==> src/rtl/rv_mem_pkg.sv <==
// rv_mem_pkg: shared types and constants for the unified memory port arbiter.
package rv_mem_pkg;

    typedef enum logic [1:0] {IDLE, ADDR, RESP, DONE} state_e;
    typedef enum logic {OWN_I, OWN_D} owner_e;

    localparam logic [3:0] BE_FULL = 4'hF;

endpackage

==> src/rtl/mem_arb_timer.sv <==
// mem_arb_timer: watchdog counter; expired is high in the TIMEOUT-th enabled cycle after a clear.
module mem_arb_timer #(
    parameter int TIMEOUT = 16
) (
    input  logic clk,
    input  logic n_rst,
    input  logic clr,
    input  logic en,
    output logic expired
);

    localparam int CW = (TIMEOUT > 2) ? $clog2(TIMEOUT) : 1;

    logic [CW-1:0] cnt_q, cnt_d;

    assign cnt_d   = clr ? '0 : en ? cnt_q + 1'b1 : cnt_q;
    assign expired = en && (cnt_q == CW'(TIMEOUT - 1));

    always_ff @(posedge clk or negedge n_rst)
        if (!n_rst) cnt_q <= '0;
        else        cnt_q <= cnt_d;

endmodule

==> src/rtl/mem_port_arbiter.sv <==
// mem_port_arbiter: shares one single-port memory bus between fetch (I) and load/store (D),
// one transaction at a time, D first, with a watchdog that forces completion and flags bus_err.
module mem_port_arbiter
    import rv_mem_pkg::*;
#(
    parameter int AW      = 32,
    parameter int DW      = 32,
    parameter int TIMEOUT = 16
) (
    input  logic          clk,
    input  logic          n_rst,
    input  logic          i_req,
    input  logic [AW-1:0] i_addr,
    output logic [DW-1:0] i_rdata,
    output logic          i_ready,
    input  logic          d_req,
    input  logic          d_we,
    input  logic [3:0]    d_be,
    input  logic [AW-1:0] d_addr,
    input  logic [DW-1:0] d_wdata,
    output logic [DW-1:0] d_rdata,
    output logic          d_ready,
    output logic          bus_req,
    output logic          bus_we,
    output logic [3:0]    bus_be,
    output logic [AW-1:0] bus_addr,
    output logic [DW-1:0] bus_wdata,
    input  logic          bus_gnt,
    input  logic          bus_rvalid,
    input  logic [DW-1:0] bus_rdata,
    output logic          bus_err
);

    state_e        state_q;
    owner_e        owner_q;
    logic          we_q, bus_req_q, i_ready_q, d_ready_q, err_q;
    logic [3:0]    be_q;
    logic [AW-1:0] addr_q;
    logic [DW-1:0] wdata_q, i_rdata_q, d_rdata_q;
    logic          expired, fin_ok, tout, fin;
    logic [DW-1:0] fin_data;

    mem_arb_timer #(.TIMEOUT(TIMEOUT)) u_timer (
        .clk     (clk),
        .n_rst   (n_rst),
        .clr     (state_q == IDLE),
        .en      (state_q == ADDR || state_q == RESP),
        .expired (expired)
    );

    // A response arriving in the watchdog's last cycle still wins over the timeout.
    assign fin_ok   = (state_q == RESP) && bus_rvalid;
    assign tout     = expired && !fin_ok;
    assign fin      = fin_ok || tout;
    assign fin_data = (fin_ok && !we_q) ? bus_rdata : '0;

    always_ff @(posedge clk or negedge n_rst) begin
        if (!n_rst) begin
            state_q   <= IDLE;
            owner_q   <= OWN_I;
            we_q      <= 1'b0;
            be_q      <= '0;
            addr_q    <= '0;
            wdata_q   <= '0;
            bus_req_q <= 1'b0;
            i_rdata_q <= '0;
            d_rdata_q <= '0;
            i_ready_q <= 1'b0;
            d_ready_q <= 1'b0;
            err_q     <= 1'b0;
        end else begin
            i_ready_q <= 1'b0;
            d_ready_q <= 1'b0;
            case (state_q)
                IDLE: begin
                    if (d_req) begin
                        owner_q   <= OWN_D;
                        we_q      <= d_we;
                        be_q      <= d_be;
                        addr_q    <= d_addr;
                        wdata_q   <= d_wdata;
                        bus_req_q <= 1'b1;
                        state_q   <= ADDR;
                    end else if (i_req) begin
                        owner_q   <= OWN_I;
                        we_q      <= 1'b0;
                        be_q      <= BE_FULL;
                        addr_q    <= i_addr;
                        wdata_q   <= '0;
                        bus_req_q <= 1'b1;
                        state_q   <= ADDR;
                    end
                end
                ADDR: begin
                    if (bus_gnt) begin
                        bus_req_q <= 1'b0;
                        state_q   <= RESP;
                    end
                end
                RESP:    ;
                default: state_q <= IDLE;
            endcase
            // Completion (normal or forced) overrides the per-state transitions above.
            if (fin) begin
                state_q   <= DONE;
                bus_req_q <= 1'b0;
                if (owner_q == OWN_D) begin
                    d_rdata_q <= fin_data;
                    d_ready_q <= 1'b1;
                end else begin
                    i_rdata_q <= fin_data;
                    i_ready_q <= 1'b1;
                end
                if (tout) err_q <= 1'b1;
            end
        end
    end

    assign bus_req   = bus_req_q;
    assign bus_we    = we_q;
    assign bus_be    = be_q;
    assign bus_addr  = addr_q;
    assign bus_wdata = wdata_q;
    assign i_rdata   = i_rdata_q;
    assign i_ready   = i_ready_q;
    assign d_rdata   = d_rdata_q;
    assign d_ready   = d_ready_q;
    assign bus_err   = err_q;

endmodule

==> config.mk <==
export PLATFORM = asap7
export DESIGN_NAME = mem_port_arbiter
export DESIGN_NICKNAME = d
export VERILOG_FILES = /design/src/rtl/rv_mem_pkg.sv /design/src/rtl/mem_arb_timer.sv /design/src/rtl/mem_port_arbiter.sv
export SDC_FILE = /design/constraint.sdc
export NUM_CORES = 1
export LEC_CHECK = 0
export ABC_CLOCK_PERIOD_IN_PS = 195
export BUFFER_PORTS_ARGS = -buffer_cell BUFx2_ASAP7_75t_R
export CAP_MARGIN = 20
export CORE_ASPECT_RATIO = 1.75
export CORE_UTILIZATION = 40
export CORNER = BC
export DETAILED_ROUTE_END_ITERATION = 6
export PLACE_DENSITY = 0.8
export RECOVER_POWER = 100
export SLEW_MARGIN = 0
export SYNTH_ARGS = -nofsm -noshare
export SYNTH_HDL_FRONTEND = slang
export SYNTH_SLANG_ARGS = --single-unit
==> constraint.sdc <==
# times in ps, capacitances in fF
create_clock -name clk -period 195 [get_ports clk]
set_input_delay 9.75 -clock clk [delete_from_list [all_inputs] [get_ports clk]]
set_output_delay 9.75 -clock clk [all_outputs]
set_load 5 [all_outputs]
==> asap7_excerpts/config.mk <==
# Excerpt of asap7/config.mk
# The design's config.mk overrides what is set with ?=.
export DONT_USE_CELLS          = *x1p*_ASAP7* *xp*_ASAP7*
export DONT_USE_CELLS          += SDF* ICG*
export PLACE_DENSITY ?= 0.60
export MIN_ROUTING_LAYER       ?= M2
export MIN_CLK_ROUTING_LAYER   ?= M4
export MAX_ROUTING_LAYER       ?= M7
==> asap7_excerpts/tech.lef <==
# Excerpt of asap7/lef/asap7_tech_1x_201209.lef
LAYER M2
  TYPE ROUTING ;
  DIRECTION HORIZONTAL ;
  WIDTH 0.018 ;
  PITCH 0.045 0.036 ;
END M2
LAYER M3
  TYPE ROUTING ;
  DIRECTION VERTICAL ;
  PITCH 0.036 ;
  WIDTH 0.018 ;
END M3
LAYER M4
  TYPE ROUTING ;
  DIRECTION HORIZONTAL ;
  PITCH 0.048 ;
  WIDTH 0.024 ;
END M4
LAYER M5
  TYPE ROUTING ;
  DIRECTION VERTICAL ;
  PITCH 0.048 ;
  WIDTH 0.024 ;
END M5
LAYER M6
  TYPE ROUTING ;
  DIRECTION HORIZONTAL ;
  PITCH 0.064 ;
  WIDTH 0.032 ;
END M6
LAYER M7
  TYPE ROUTING ;
  DIRECTION VERTICAL ;
  PITCH 0.064 ;
  WIDTH 0.032 ;
  TYPE ROUTING ;
  DIRECTION VERTICAL ;
END M7
# Excerpt of asap7/lef/asap7sc7p5t_28_R_1x_220121a.lef
SITE asap7sc7p5t
  CLASS CORE ;
  SIZE 0.054 BY 0.270 ;
END asap7sc7p5t
==> asap7_excerpts/setRC.tcl <==
# Excerpt of asap7/setRC.tcl
# Resistance in kohm and capacitance in fF, per um of wire. Final timing uses extracted values instead.
set_layer_rc -layer M2 -resistance 4.62311E-02 -capacitance 1.84542E-01
set_layer_rc -layer M3 -resistance 3.63251E-02 -capacitance 1.53955E-01
set_layer_rc -layer M4 -resistance 2.03083E-02 -capacitance 1.89434E-01
set_layer_rc -layer M5 -resistance 1.93005E-02 -capacitance 1.71593E-01
set_layer_rc -layer M6 -resistance 1.18619E-02 -capacitance 1.76146E-01
set_layer_rc -layer M7 -resistance 1.25311E-02 -capacitance 1.47030E-01
set_wire_rc -signal -resistance 3.23151E-02 -capacitance 1.73323E-01
set_wire_rc -clock -resistance 5.13971E-02 -capacitance 1.44549E-01
==> asap7_excerpts/cells.lib <==
/* Excerpt of the cell library that the flow read, with its values unchanged. It holds, for a
   selection of cell families, the type with the most instances after synthesis of the first run. It
   also covers part of the worst setup path after layout of the first run. Some of that path's arcs
   have their delay table, with only the index points near the path's slews and loads. Of an arc's
   conditions, only those that set its delay on the path are kept. Units and nominal conditions, the
   same in each file, are given once. Other cells, attributes and tables are omitted. */
/* asap7/lib/NLDM/asap7sc7p5t_AO_RVT_FF_nldm_211120.lib.gz */
library (asap7sc7p5t_AO_RVT_FF_nldm_211120) {
  delay_model : table_lookup;
  capacitive_load_unit (1,ff);
  leakage_power_unit : "1pW";
  time_unit : "1ps";
  voltage_unit : "1V";
  nom_temperature : 0;
  nom_voltage : 0.77;
  operating_conditions (PVT_0P77V_0C) {
    process : 1;
    temperature : 0;
    voltage : 0.77;
  }
  lu_table_template (delay_template_7x7_x1) {
    variable_1 : input_net_transition;
    variable_2 : total_output_net_capacitance;
  }
  cell (AOI21x1_ASAP7_75t_R) {
    area : 0.11664;
    leakage_power () {
      value : 80.7926;
    }
    pin (Y) {
      direction : output;
      function : "(!A1 * !B) + (!A2 * !B)";
      timing () {
        related_pin : "B";
        timing_sense : negative_unate;
        timing_type : combinational;
        when : "(A1 * !A2)";
        cell_rise (delay_template_7x7_x1) {
          index_1 ("10, 20");
          index_2 ("0.72, 1.44");
          values ( \
            "9.04459, 10.9626", \
            "11.4443, 13.8547" \
          );
        }
      }
    }
    pin (A1) {
      direction : input;
      capacitance : 1.23979;
    }
    pin (A2) {
      direction : input;
      capacitance : 1.08977;
    }
    pin (B) {
      direction : input;
      capacitance : 1.24162;
    }
  }
}
/* asap7/lib/NLDM/asap7sc7p5t_INVBUF_RVT_FF_nldm_220122.lib.gz */
library (asap7sc7p5t_INVBUF_RVT_FF_nldm_211120) {
  lu_table_template (delay_template_7x7_x1) {
    variable_1 : input_net_transition;
    variable_2 : total_output_net_capacitance;
  }
  cell (BUFx3_ASAP7_75t_R) {
    area : 0.08748;
    pin (Y) {
      direction : output;
      function : "A";
      timing () {
        related_pin : "A";
        timing_sense : positive_unate;
        timing_type : combinational;
        cell_fall (delay_template_7x7_x1) {
          index_1 ("10, 20");
          index_2 ("5.76, 11.52");
          values ( \
            "18.1104, 22.91", \
            "21.196, 26.0084" \
          );
        }
      }
    }
    pin (A) {
      direction : input;
      capacitance : 0.693513;
    }
  }
  cell (INVx1_ASAP7_75t_R) {
    area : 0.04374;
    leakage_power () {
      value : 32.6162;
    }
    pin (Y) {
      direction : output;
      function : "!A";
    }
    pin (A) {
      direction : input;
      capacitance : 0.683716;
    }
  }
}
/* asap7/lib/NLDM/asap7sc7p5t_OA_RVT_FF_nldm_211120.lib.gz */
library (asap7sc7p5t_OA_RVT_FF_nldm_211120) {
  lu_table_template (delay_template_7x7_x1) {
    variable_1 : input_net_transition;
    variable_2 : total_output_net_capacitance;
  }
  cell (OA211x2_ASAP7_75t_R) {
    area : 0.11664;
    pin (Y) {
      direction : output;
      function : "(A1 * B * C) + (A2 * B * C)";
      timing () {
        related_pin : "B";
        timing_sense : positive_unate;
        timing_type : combinational;
        when : "(A1 * A2 * C)";
        cell_fall (delay_template_7x7_x1) {
          index_1 ("10, 20");
          index_2 ("1.44, 2.88, 5.76");
          values ( \
            "27.1545, 30.0301, 34.6137", \
            "30.2822, 33.1619, 37.7473" \
          );
        }
      }
    }
    pin (A1) {
      direction : input;
      capacitance : 0.541166;
    }
    pin (A2) {
      direction : input;
      capacitance : 0.570419;
    }
    pin (B) {
      direction : input;
      capacitance : 0.437017;
    }
    pin (C) {
      direction : input;
      capacitance : 0.447261;
    }
  }
}
/* asap7/lib/NLDM/asap7sc7p5t_SIMPLE_RVT_FF_nldm_211120.lib.gz */
library (asap7sc7p5t_SIMPLE_RVT_FF_nldm_250407) {
  lu_table_template (delay_template_7x7) {
    variable_1 : input_net_transition;
    variable_2 : total_output_net_capacitance;
  }
  cell (OR4x1_ASAP7_75t_R) {
    area : 0.10206;
    pin (Y) {
      direction : output;
      function : "(A) + (B) + (C) + (D)";
      timing () {
        related_pin : "B";
        timing_sense : positive_unate;
        timing_type : combinational;
        cell_fall (delay_template_7x7) {
          index_1 ("20, 40, 80");
          index_2 ("2.88, 5.76, 11.52");
          values ( \
            "34.3977, 42.3257, 56.4516", \
            "38.4304, 46.4657, 60.6175", \
            "44.6894, 52.8877, 67.3359" \
          );
        }
      }
    }
    pin (A) {
      direction : input;
      capacitance : 0.65693;
    }
    pin (B) {
      direction : input;
      capacitance : 0.613645;
    }
    pin (C) {
      direction : input;
      capacitance : 0.612334;
    }
    pin (D) {
      direction : input;
      capacitance : 0.630443;
    }
  }
  cell (OR4x2_ASAP7_75t_R) {
    area : 0.11664;
    pin (Y) {
      direction : output;
      function : "(A) + (B) + (C) + (D)";
      timing () {
        related_pin : "B";
        timing_sense : positive_unate;
        timing_type : combinational;
        cell_fall (delay_template_7x7) {
          index_1 ("20, 40");
          index_2 ("2.88, 5.76");
          values ( \
            "36.2135, 41.4584", \
            "40.6596, 45.8911" \
          );
        }
      }
    }
    pin (A) {
      direction : input;
      capacitance : 0.656953;
    }
    pin (B) {
      direction : input;
      capacitance : 0.61397;
    }
    pin (C) {
      direction : input;
      capacitance : 0.611683;
    }
    pin (D) {
      direction : input;
      capacitance : 0.629715;
    }
  }
}
/* asap7/lib/NLDM/asap7sc7p5t_SEQ_RVT_FF_nldm_220123.lib */
library (asap7sc7p5t_SEQ_RVT_FF_nldm_220123) {
  lu_table_template (delay_template_7x7) {
    variable_1 : input_net_transition;
    variable_2 : total_output_net_capacitance;
  }
  cell (DFFASRHQNx1_ASAP7_75t_R) {
    area : 0.37908;
    leakage_power () {
      value : 190.671;
    }
    pin (QN) {
      direction : output;
      function : "IQN";
      timing () {
        related_pin : "CLK";
        timing_sense : non_unate;
        timing_type : rising_edge;
        cell_fall (delay_template_7x7) {
          index_1 ("10, 20");
          index_2 ("1.44, 2.88, 5.76");
          values ( \
            "41.9779, 48.2945, 57.9249", \
            "44.7739, 51.0991, 60.73" \
          );
        }
      }
    }
    pin (CLK) {
      direction : input;
      capacitance : 0.503152;
    }
    pin (D) {
      direction : input;
      capacitance : 0.623429;
    }
    pin (RESETN) {
      direction : input;
      capacitance : 0.802909;
    }
    pin (SETN) {
      direction : input;
      capacitance : 1.16446;
    }
    ff (IQN,IQNN) {
      clear : "!SETN";
      clocked_on : "CLK";
      next_state : "!D";
      preset : "!RESETN";
    }
  }
}
* The excerpt's cells in the synthesized netlist of the first run
Cells by type:
- INVx1 | number 180, area of all instances 7.873 um2
- DFFASRHQNx1 | number 144, area of all instances 54.588 um2
- AOI21x1 | number 96, area of all instances 11.197 um2
- OA211x2 | number 65, area of all instances 7.582 um2
- BUFx3 | number 3, area of all instances 0.262 um2
- OR4x1 | number 2, area of all instances 0.204 um2
- OR4x2 | number 1, area of all instances 0.117 um2
- other types (24) | number 228, area of all instances 22.759 um2
- all cells | number 719, area of all instances 104.582 um2

* Worst setup path after layout of the first run, arc by arc
With extracted wires. A load is pins plus wire; the timer also models wire resistance, so a delay can differ from the table's value at that load.
Start of the path: kind reg-to-reg, launch clock arrival 62.2 ps
Arc by arc:
- DFFASRHQNx1 | timing arc CLK to QN, edge in and out rise to fall, wire delay to the input 0.0 ps, input slew 11.7 ps, load capacitance 1.73 fF, arc delay 43.7 ps
- OR4x1 | timing arc B to Y, edge in and out fall to fall, wire delay to the input 0.1 ps, input slew 21.0 ps, load capacitance 3.17 fF, arc delay 35.3 ps
- OR4x2 | timing arc B to Y, edge in and out fall to fall, wire delay to the input 0.2 ps, input slew 22.8 ps, load capacitance 2.96 fF, arc delay 36.9 ps
- BUFx3 | timing arc A to Y, edge in and out fall to fall, wire delay to the input 0.1 ps, input slew 16.2 ps, load capacitance 7.45 fF, arc delay 20.6 ps
- OA211x2 | timing arc B to Y, edge in and out fall to fall, wire delay to the input 2.0 ps, input slew 18.0 ps, load capacitance 1.50 fF, arc delay 29.7 ps
- AOI21x1 | timing arc B to Y, edge in and out fall to rise, wire delay to the input 0.1 ps, input slew 11.3 ps, load capacitance 0.79 fF, arc delay 9.5 ps
At the end point: arrival time 240.5 ps, required time 241.8 ps, setup slack 1.2 ps

==> flow_summary.ini, run 1 <==
[pwr]
netSwitchingFraction = 0.422
peakVddDrop_mv = 10.1
internal-power_mw = 4.19
p_per_area_nw_per_um2 = 41600
p_seq_frac = 0.311
pwr-share-clk = 0.157
pwr-share-comb = 0.532
p_leak_nw = 86.7
p_sw_mw = 3.05

[route]
drt-total-wl_um = 3590
wl_per_cell_um = 2.02
vias_per_cell = 6.14
drtIter0Drc = 263
vias = 10900
final_antenna_net_count = 0
firstDrtPassIters = 4
route.detailed.drc = 0

[worst_setup_path]
critPathKind = register to register
r2r_cells = 5
start_kind = register
worstPathRequired_ps = 242
r2r-start = u_timer.cnt_q[3]
worstPathArrival_ps = 241
reg2reg_to = i_rdata[9]
crit_chain = OR4x1, OR4x2, BUFx3, OA211x2, AOI21x1
slowest_stage = DFFASRHQNx1
critical_path.endpoint = i_rdata[9]
endpoint_kind = register
worstPathMaxFanout = 11
cp-startpoint = u_timer.cnt_q[3]
r2r_slack_ps = 1
max_stage_delay_ps = 44

[place]
placed_area_um2 = 135
routabilityCongestion = 0.555
io_buffers = 275
post-dp-hpwl_um = 2030
dp.cells = 1276
pre_cts_ws_ps = 4.05

[synth]
synth_ff_type = DFFASRHQNx1
synth.distinct_cells = 31
synth_top_cell_area_share = 0.522
synth-seq-cells = 144
syn_inst = 719
yosys.area.top_type = DFFASRHQNx1
async_reset_ff_frac = 1.00
syn_area_um2 = 105
syn_avg_cell_area_um2 = 0.145
synthTopCellsByArea = DFFASRHQNx1 52%, AOI21x1 11%, INVx1 7.5%
synth_seq_area_share = 0.522
yosysWarnings = 1

[floorplanning]
die-area_um2 = 333
io_pins = 276
die_w_um = 14.2
core-area_um2 = 256
fp.dieH_um = 23.4
rows = 78
start_util = 0.409

[grt]
grt_max_degree = 97
first_global_vias = 9185
grt_use_total = 0.110
grt_pass1_wl_um = 4660
grt_overflow_total = 0

[final_layout]
fin_util = 0.681
layout_common_cells = 752 x BUFx2, 179 x INVx1, 144 x DFFASRHQNx1, 144 x TIEHIx1, 96 x AOI21x1
finalNetCount = 1750
layout_commonest_cell = BUFx2
fin_area_um2 = 174
area_growth_pct = 66.5
nFillCells = 1010
drive_gt1_frac = 0.553
final_cells = 1779
diodes = 0

[job]
max_cap_viol_count = 0

[timing]
finalClockSkew_ps = 3.21
slew_headroom = 0.583
worstMarginPinSlew_ps = 133
fin_ws_ps = 1.23
setup_viol_count_final = 0
fin_crit_sh = 0.994
maxSlewViolCount = 0
fmax_mhz = 5160
rsz0062_at_grt = true
period_needed_ps = 194
finalHoldViolations = 0

[status]
status = finished, final reports clean

[hold_path]
holdPathStages = 6
hp-class = input pin to register

[cts]
htree_levels = 4
cts.sinks = 144
clk_pin_slew_ps = 12
cts_made_buffers = 17
cts_root_buf = BUFx4
tritoncts = built
clock_latency_ps = 62
cts.path.max_buffers = 2
routing by layer:
layer,track usage,wire [um],vias up
M2,0.202,978,5703
M1,-,-,3984
M4,0.0525,507,178
M7,0,7,-
M3,0.240,1910,1043
M6,0,1,4
M5,0.0447,188,4
cell usage after synthesis, types with 2 or more instances:
library cell and n:
AO32x1 34, AND3x1 35, AOI22x1 5, OAI21x1 2, NAND2x1 65, BUFx2 41
DFFASRHQNx1 144, OR4x1 2, AO21x1 5, INVx1 180, AOI21x1 96, BUFx12f 6
OR3x1 5, OA211x2 65, BUFx6f 7, AND2x2 2, NOR2x1 4, BUFx3 3
OA21x2 6
power groups by stage:
stage	sequential [mW]	combinational (mW)	clock [mW]
finish	2.25	3.85	1.14
global route	2.28	3.98	1.17
CTS	2.23	3.71	1.15
detailed placement	2.25	3.46	0
global placement	2.24	3.42	0
floorplan	2.20	2.57	0
per-stage QoR:
step           hold WS (ps)  power (mW)  TNS [ps]
3_5_place_dp           15.2        5.70         0
6_report               1.84        7.24         0
5_1_grt               0.234        7.43     -5.30
4_1_cts               -30.4        7.08         0
3_3_place_gp           15.8        5.66         0
2_1_floorplan         -7.15        4.77      -651
sequential cells by signal (all words and copies together) (netlist names):
| name | count |
|---|---|
| bus_addr | 32 |
| bus_wdata | 32 |
| d_rdata | 32 |
| i_rdata | 32 |
| bus_be | 4 |
| u_timer.cnt_q | 4 |
| state_q | 2 |
| bus_err | 1 |
| bus_req | 1 |
| bus_we | 1 |
| d_ready | 1 |
| i_ready | 1 |
| owner_q | 1 |
cells by family after synthesis:
family                 share of synthesized area
other                                   0.000418
XOR/XNOR                                 0.00153
flip-flops                                 0.522
buffers and inverters                      0.131
AO/OA/AOI/OAI                              0.242
AND/OR/NAND/NOR                            0.103
critical path, delay by kind of cell, from the launching register on:
| kind | cells | cell delay [ps] |
|---|---|---|
| flops | 1 | 44 |
| compound gates | 2 | 39 |
| buf+inv | 1 | 21 |
| simple gates | 2 | 72 |
worst min path at each step:
stage,to,start
2_1_floorplan,bus_addr[0],n_rst
3_3_place_gp,bus_addr[14],n_rst
3_5_place_dp,bus_addr[14],n_rst
4_1_cts,bus_addr[5],d_addr[5]
5_1_grt,d_rdata[28],bus_rdata[28]
6_report,d_rdata[29],bus_rdata[29]
final cells by class:
cell class	instances	area [um^2]	area share
sequential	144	54.6	0.313
inverter	180	7.89	0.0453
tap	156	4.55	0.0261
multi-input combinational	338	36.4	0.209
timing repair buffer	786	59.0	0.339
tie	144	6.30	0.0362
clock buffer	22	4.42	0.0254
clock inverter	9	1.04	0.00594
what timing repair did:
action	in CTS	in global routing
hold buffers	262	209
resized for setup	0	4
endpoints found under the setup margin	0	92
endpoints found under the hold margin	282	72
setup buffers	0	0
No activity file was read; power rests on OpenSTA's default activity.
==> run 2, diff against run 1 <==
ABC_CLOCK_PERIOD_IN_PS = 245   (was 195)
CORE_UTILIZATION = 56   (was 40)
PLACE_DENSITY = 0.95   (was 0.8)
SETUP_SLACK_MARGIN = 30.0   (was unset)
clock period = 245 ps   (was 195 ps; I/O delays follow)
==> run 2 against run 1 <==
  * Count of clock-buffer cells in the layout stayed put
  * Combinational power is 16% lower
  * First-iteration DRC count rose by 33%
  * Critical endpoint is now bus_wdata[0]
  * Critical path type unchanged
  * Power shrank 17%
  * Cell area down 3.6%
==> flow_summary.ini, run 2 (synthesis results as in run 1) <==
[status]
status = finished, final reports clean

[final_layout]
finalNetCount = 1690
final_cells = 1696
area_growth_pct = 60.6
layout_commonest_cell = BUFx2
fin_area_um2 = 168
drive_gt1_frac = 0.535
layout_common_cells = 707 x BUFx2, 179 x INVx1, 144 x DFFASRHQNx1, 144 x TIEHIx1, 96 x AOI21x1
diodes = 0

[worst_setup_path]
worstPathArrival_ps = 290
endpoint_kind = register
worstPathMaxFanout = 48
critPathKind = register to register
start_kind = register
worstPathRequired_ps = 303
r2r_cells = 6

[pwr]
peakVddDrop_mv = 16.3
power_mw = 5.99
p_leak_nw = 83.5
p_per_area_nw_per_um2 = 35700

[grt]
grt_max_degree = 75
first_global_vias = 9925
grt_use_total = 0.164
grt_overflow_total = 0
grt_pass1_wl_um = 5140

[timing]
setup_viol_count_final = 0
maxSlewViolCount = 0
period_needed_ps = 232
finalClockSkew_ps = 3.42
fin_crit_sh = 0.947
worstMarginPinSlew_ps = 202
rsz0062_at_grt = false
setup_tns_ps = 0
finalHoldViolations = 0
slew_headroom = 0.370
fin_ws_ps = 13.1
fmax_mhz = 4310

[route]
drtIter0Drc = 351
final_antenna_net_count = 0
drt-total-wl_um = 4310
wl_m3_um = 2180
wl_per_cell_um = 2.54
wirelength_m2_um = 963
vias = 12100
route.detailed.drc = 0
firstDrtPassIters = 4
wl_m4_um = 799
vias_per_cell = 7.12

[cts]
cts_root_buf = BUFx4
cts_made_buffers = 17
cts.sinks = 144
clock_latency_ps = 62
clk_pin_slew_ps = 12
htree_levels = 4
tritoncts = built
cts.path.max_buffers = 2

[job]
max_cap_viol_count = 0

[place]
io_buffers = 275
post-dp-hpwl_um = 1930
routabilityCongestion = 0.587
pre_cts_ws_ps = 13.2
dp.cells = 1237
placed_area_um2 = 132

[floorplanning]
die_w_um = 12.3
rows = 66
io_pins = 276
core-area_um2 = 183
start_util = 0.572
fp.dieH_um = 20.1
die-area_um2 = 248

[hold_path]
hp-class = input pin to register
holdPathStages = 5
-- run 2: cell count changes in the layout (fill, tap and decap cells not counted), sizes merged --
| cell | before | now |
|---|---|---|
| BUF | 808 | 746 |
| INV | 188 | 190 |
| OR4 | 3 | 5 |
| CKINVDC | 1 | 0 |
-- run 2: routing by layer --
layer  vias up  GRT usage  part of all wire
M6           2   0.000788                 0
M1        3871          -                 -
M4         347     0.0660              0.19
M3        1820      0.352              0.50
M7           -    0.00292                 0
M2        6031      0.299              0.22
M5           2     0.0817             0.086
-- run 2: cell type report --
class / instances / area, um^2
Clock inverter: 10 / 0.889
Sequential cell: 144 / 54.6
Timing Repair Buffer: 724 / 53.5
Inverter: 180 / 7.89
Tap cell: 132 / 3.85
Tie cell: 144 / 6.30
Multi-Input combinational cell: 340 / 36.6
Clock buffer: 22 / 4.32
Fill cell: 469 / 14.9
-- run 2: through the flow --
step,hold WS (ps),utilization
after detailed placement,26.9,0.719
after global routing,-0.624,0.919
after CTS,-24.8,0.852
after floorplan,-4.65,-
after global placement,26.6,0.719
final,1.29,0.919
-- run 2: critical path, cell delays in order (launching register included) --
cell	delay (ps)
DFFASRHQNx1	43
INVx1	10
BUFx3	20
OR3x2	33
BUFx3	43
AO32x1	42
BUFx2	16
-- run 2: power by group --
part	switching (mW)	leakage [nW]	internal [mW]
combinational	1.90	61.9	1.35
sequential	0.314	16.8	1.51
clock	0.398	4.76	0.516
total	2.61	83.5	3.38
-- run 2: timing repair --
| item | CTS | global route |
|---|---|---|
| setup buffers | 2 | 2 |
| endpoints found under the hold margin | 180 | 48 |
| cloned | 2 | 2 |
| endpoints found under the setup margin | 65 | 58 |
| hold buffers | 255 | 164 |
| resized for setup | 6 | 7 |
| pin swaps | 2 | 3 |
-- run 2: final timing paths --
path,start,end,slack [ps]
worst max-delay path,state_q[0],bus_wdata[0],13
worst min register to register,bus_err,bus_err,38
max in group asynchronous,n_rst,bus_wdata[11],158
worst max register to register,state_q[0],bus_wdata[0],13
worst min-delay path,d_wdata[21],bus_wdata[21],1
min in group asynchronous,n_rst,i_rdata[29],13
==> run 3, diff against run 2 <==
ABC_AREA = 1   (was unset)
==> run 3 against run 2 <==
  * Setup slack gained 5.1 ps
  * Synthesized area shrank 2.6%
  * Count of clock-buffer cells in the layout grew 1
  * Cell count shrank 3.5%
  * First-iteration DRC count shrank 21%
  * Largest power group unchanged
  * Flip-flop and latch count is the same
==> flow_summary.ini, run 3 <==
[cts]
htree_levels = 4
cts.path.max_buffers = 2
clock_latency_ps = 62
clk_pin_slew_ps = 11
cts.sinks = 144
cts_root_buf = BUFx4
cts_made_buffers = 17
tritoncts = built

[worst_setup_path]
start_kind = register
critPathKind = register to primary output
worstPathArrival_ps = 215
r2r-start = state_q[1]
cp-startpoint = bus_we
worstPathRequired_ps = 233
endpoint_kind = primary output
r2r_cells = 8
worstPathMaxFanout = 37

[final_layout]
finalNetCount = 1634
layout_commonest_cell = BUFx2
diodes = 0
drive_gt1_frac = 0.512
nFillCells = 499
layout_common_cells = 649 x BUFx2, 183 x INVx1, 144 x DFFASRHQNx1, 144 x TIEHIx1, 67 x OAI21x1
area_growth_pct = 59.4
fin_util = 0.911

[timing]
fin_crit_sh = 0.926
finalHoldViolations = 0
worstMarginPinSlew_ps = 225
maxSlewViolCount = 0
setup_viol_count_final = 0
finalClockSkew_ps = 3.92
rsz0062_at_grt = false
slew_headroom = 0.298
fmax_mhz = 4410
period_needed_ps = 227
setup_tns_ps = 0

[floorplanning]
die_w_um = 12.2
core-area_um2 = 178
rows = 65
start_util = 0.571
die-area_um2 = 242
fp.dieH_um = 19.8
io_pins = 276

[synth]
yosys.area.top_type = DFFASRHQNx1
synth_top_cell_area_share = 0.536
syn_avg_cell_area_um2 = 0.143
synth_most_common_cell = INVx1
synth-simple-area-share = 0.141
synth_ff_type = DFFASRHQNx1
syn_area_um2 = 102
synthAdderAreaFrac = 0
async_reset_ff_frac = 1.00
synthXorXnorAreaFrac = 0.00158
synth_seq_area_share = 0.536
yosysWarnings = 1
ys_top_cells_by_count = 182 x INVx1, 144 x DFFASRHQNx1, 67 x OAI21x1
synth_compound_area_frac = 0.200
synthTopCellsByArea = DFFASRHQNx1 54%, INVx1 7.8%, OAI21x1 7.7%
synth-seq-cells = 144
synth_comb_area_leader = compound AO/OA/AOI/OAI gates
syn_inst = 712
synth.distinct_cells = 22

[pwr]
p_per_area_nw_per_um2 = 35000
peakVddDrop_mv = 15.0
p_leak_nw = 75.9

[route]
wl_m4_um = 565
wl_m3_um = 2140
wl_per_cell_um = 2.46
vias = 11100
route.detailed.drc = 0
highest_layer = M7
firstDrtPassIters = 5
final_antenna_net_count = 0
drt-total-wl_um = 4020
wirelength_m2_um = 897
vias_per_cell = 6.80
drtIter0Drc = 276

[hold_path]
holdPathStages = 6
hold_start = bus_rdata[4]
hp-class = input pin to register

[grt]
grt_overflow_total = 0
grt_pass1_wl_um = 5100
grt_max_degree = 66
first_global_vias = 9719
grt_use_total = 0.169

[status]
status = finished, final reports clean

[job]
max_cap_viol_count = 0

[place]
io_buffers = 275
routabilityCongestion = 0.590
post-dp-hpwl_um = 1870
-- run 3: worst max-delay path: stages, from the launching register on --
cell and delay (ps):
DFFASRHQNx1 38, INVx1 40, BUFx6f 30, BUFx2 28
-- run 3: path summary, 6_finish.rpt --
kind / end / slack, ps
setup / recovery: bus_we / 18
hold / removal: i_rdata[4] / 1
hold reg to reg: i_rdata[15] / 38
min in group asynchronous: bus_wdata[31] / 11
setup reg to reg: d_rdata[28] / 18
max in group asynchronous: i_rdata[24] / 155
-- run 3: cell type report --
type / count / area [um^2] / area share
clock buffers: 23 / 4.53 / 0.0279
clock inverters: 8 / 0.612 / 0.00377
inverters: 185 / 8.12 / 0.0500
multi-input cells: 334 / 35.0 / 0.216
flip-flops and latches: 144 / 54.6 / 0.336
well taps: 130 / 3.79 / 0.0234
tie cells: 144 / 6.30 / 0.0388
repair buffers: 669 / 49.4 / 0.304
-- run 3: kinds of logic (layout without fill, tap and decap cells) --
family / count (synthesis) / count (layout)
flops: 144 / 144
compound gates: 182 / 182
other cells: 1 / 144
buf+inv: 234 / 885
simple gates: 150 / 151
xor+xnor: 1 / 1
-- run 3: power breakdown --
group / switching (mW) / internal [mW] / total (mW)
Clock: 0.374 / 0.529 / 0.903
Combinational: 1.79 / 1.18 / 2.97
Sequential: 0.345 / 1.47 / 1.81
Total: 2.51 / 3.17 / 5.69
-- run 3: routing by layer --
| metal | global-route usage | vias up |
|---|---|---|
| M7 | 0.00611 | - |
| M6 | 0 | 14 |
| M5 | 0.0877 | 12 |
| M4 | 0.0526 | 344 |
| M3 | 0.390 | 1481 |
| M2 | 0.288 | 5596 |
| M1 | - | 3687 |
-- run 3: repair_timing --
action / 4_1_cts / 5_1_grt
hold buffers: 255 / 111
gates resized for setup: 2 / 1
setup buffers: 1 / 5
pin swaps: 2 / 3
hold endpoints to repair: 188 / 48
endpoints found under the setup margin: 35 / 65
gates cloned: 1 / 0
-- run 3: per-stage QoR --
stage	total power [mW]	instance area (um^2)	std cells	setup slack, ps	hold WS, ps
CTS	5.41	154	1521	30.3	-23.3
detailed placement	4.28	130	1233	27.4	26.9
global placement	4.24	130	1233	32.4	26.3
floorplan	3.63	108	855	57.9	-4.65
global route	5.77	162	1637	15.4	-0.501
finish	5.69	162	1637	18.2	1.04
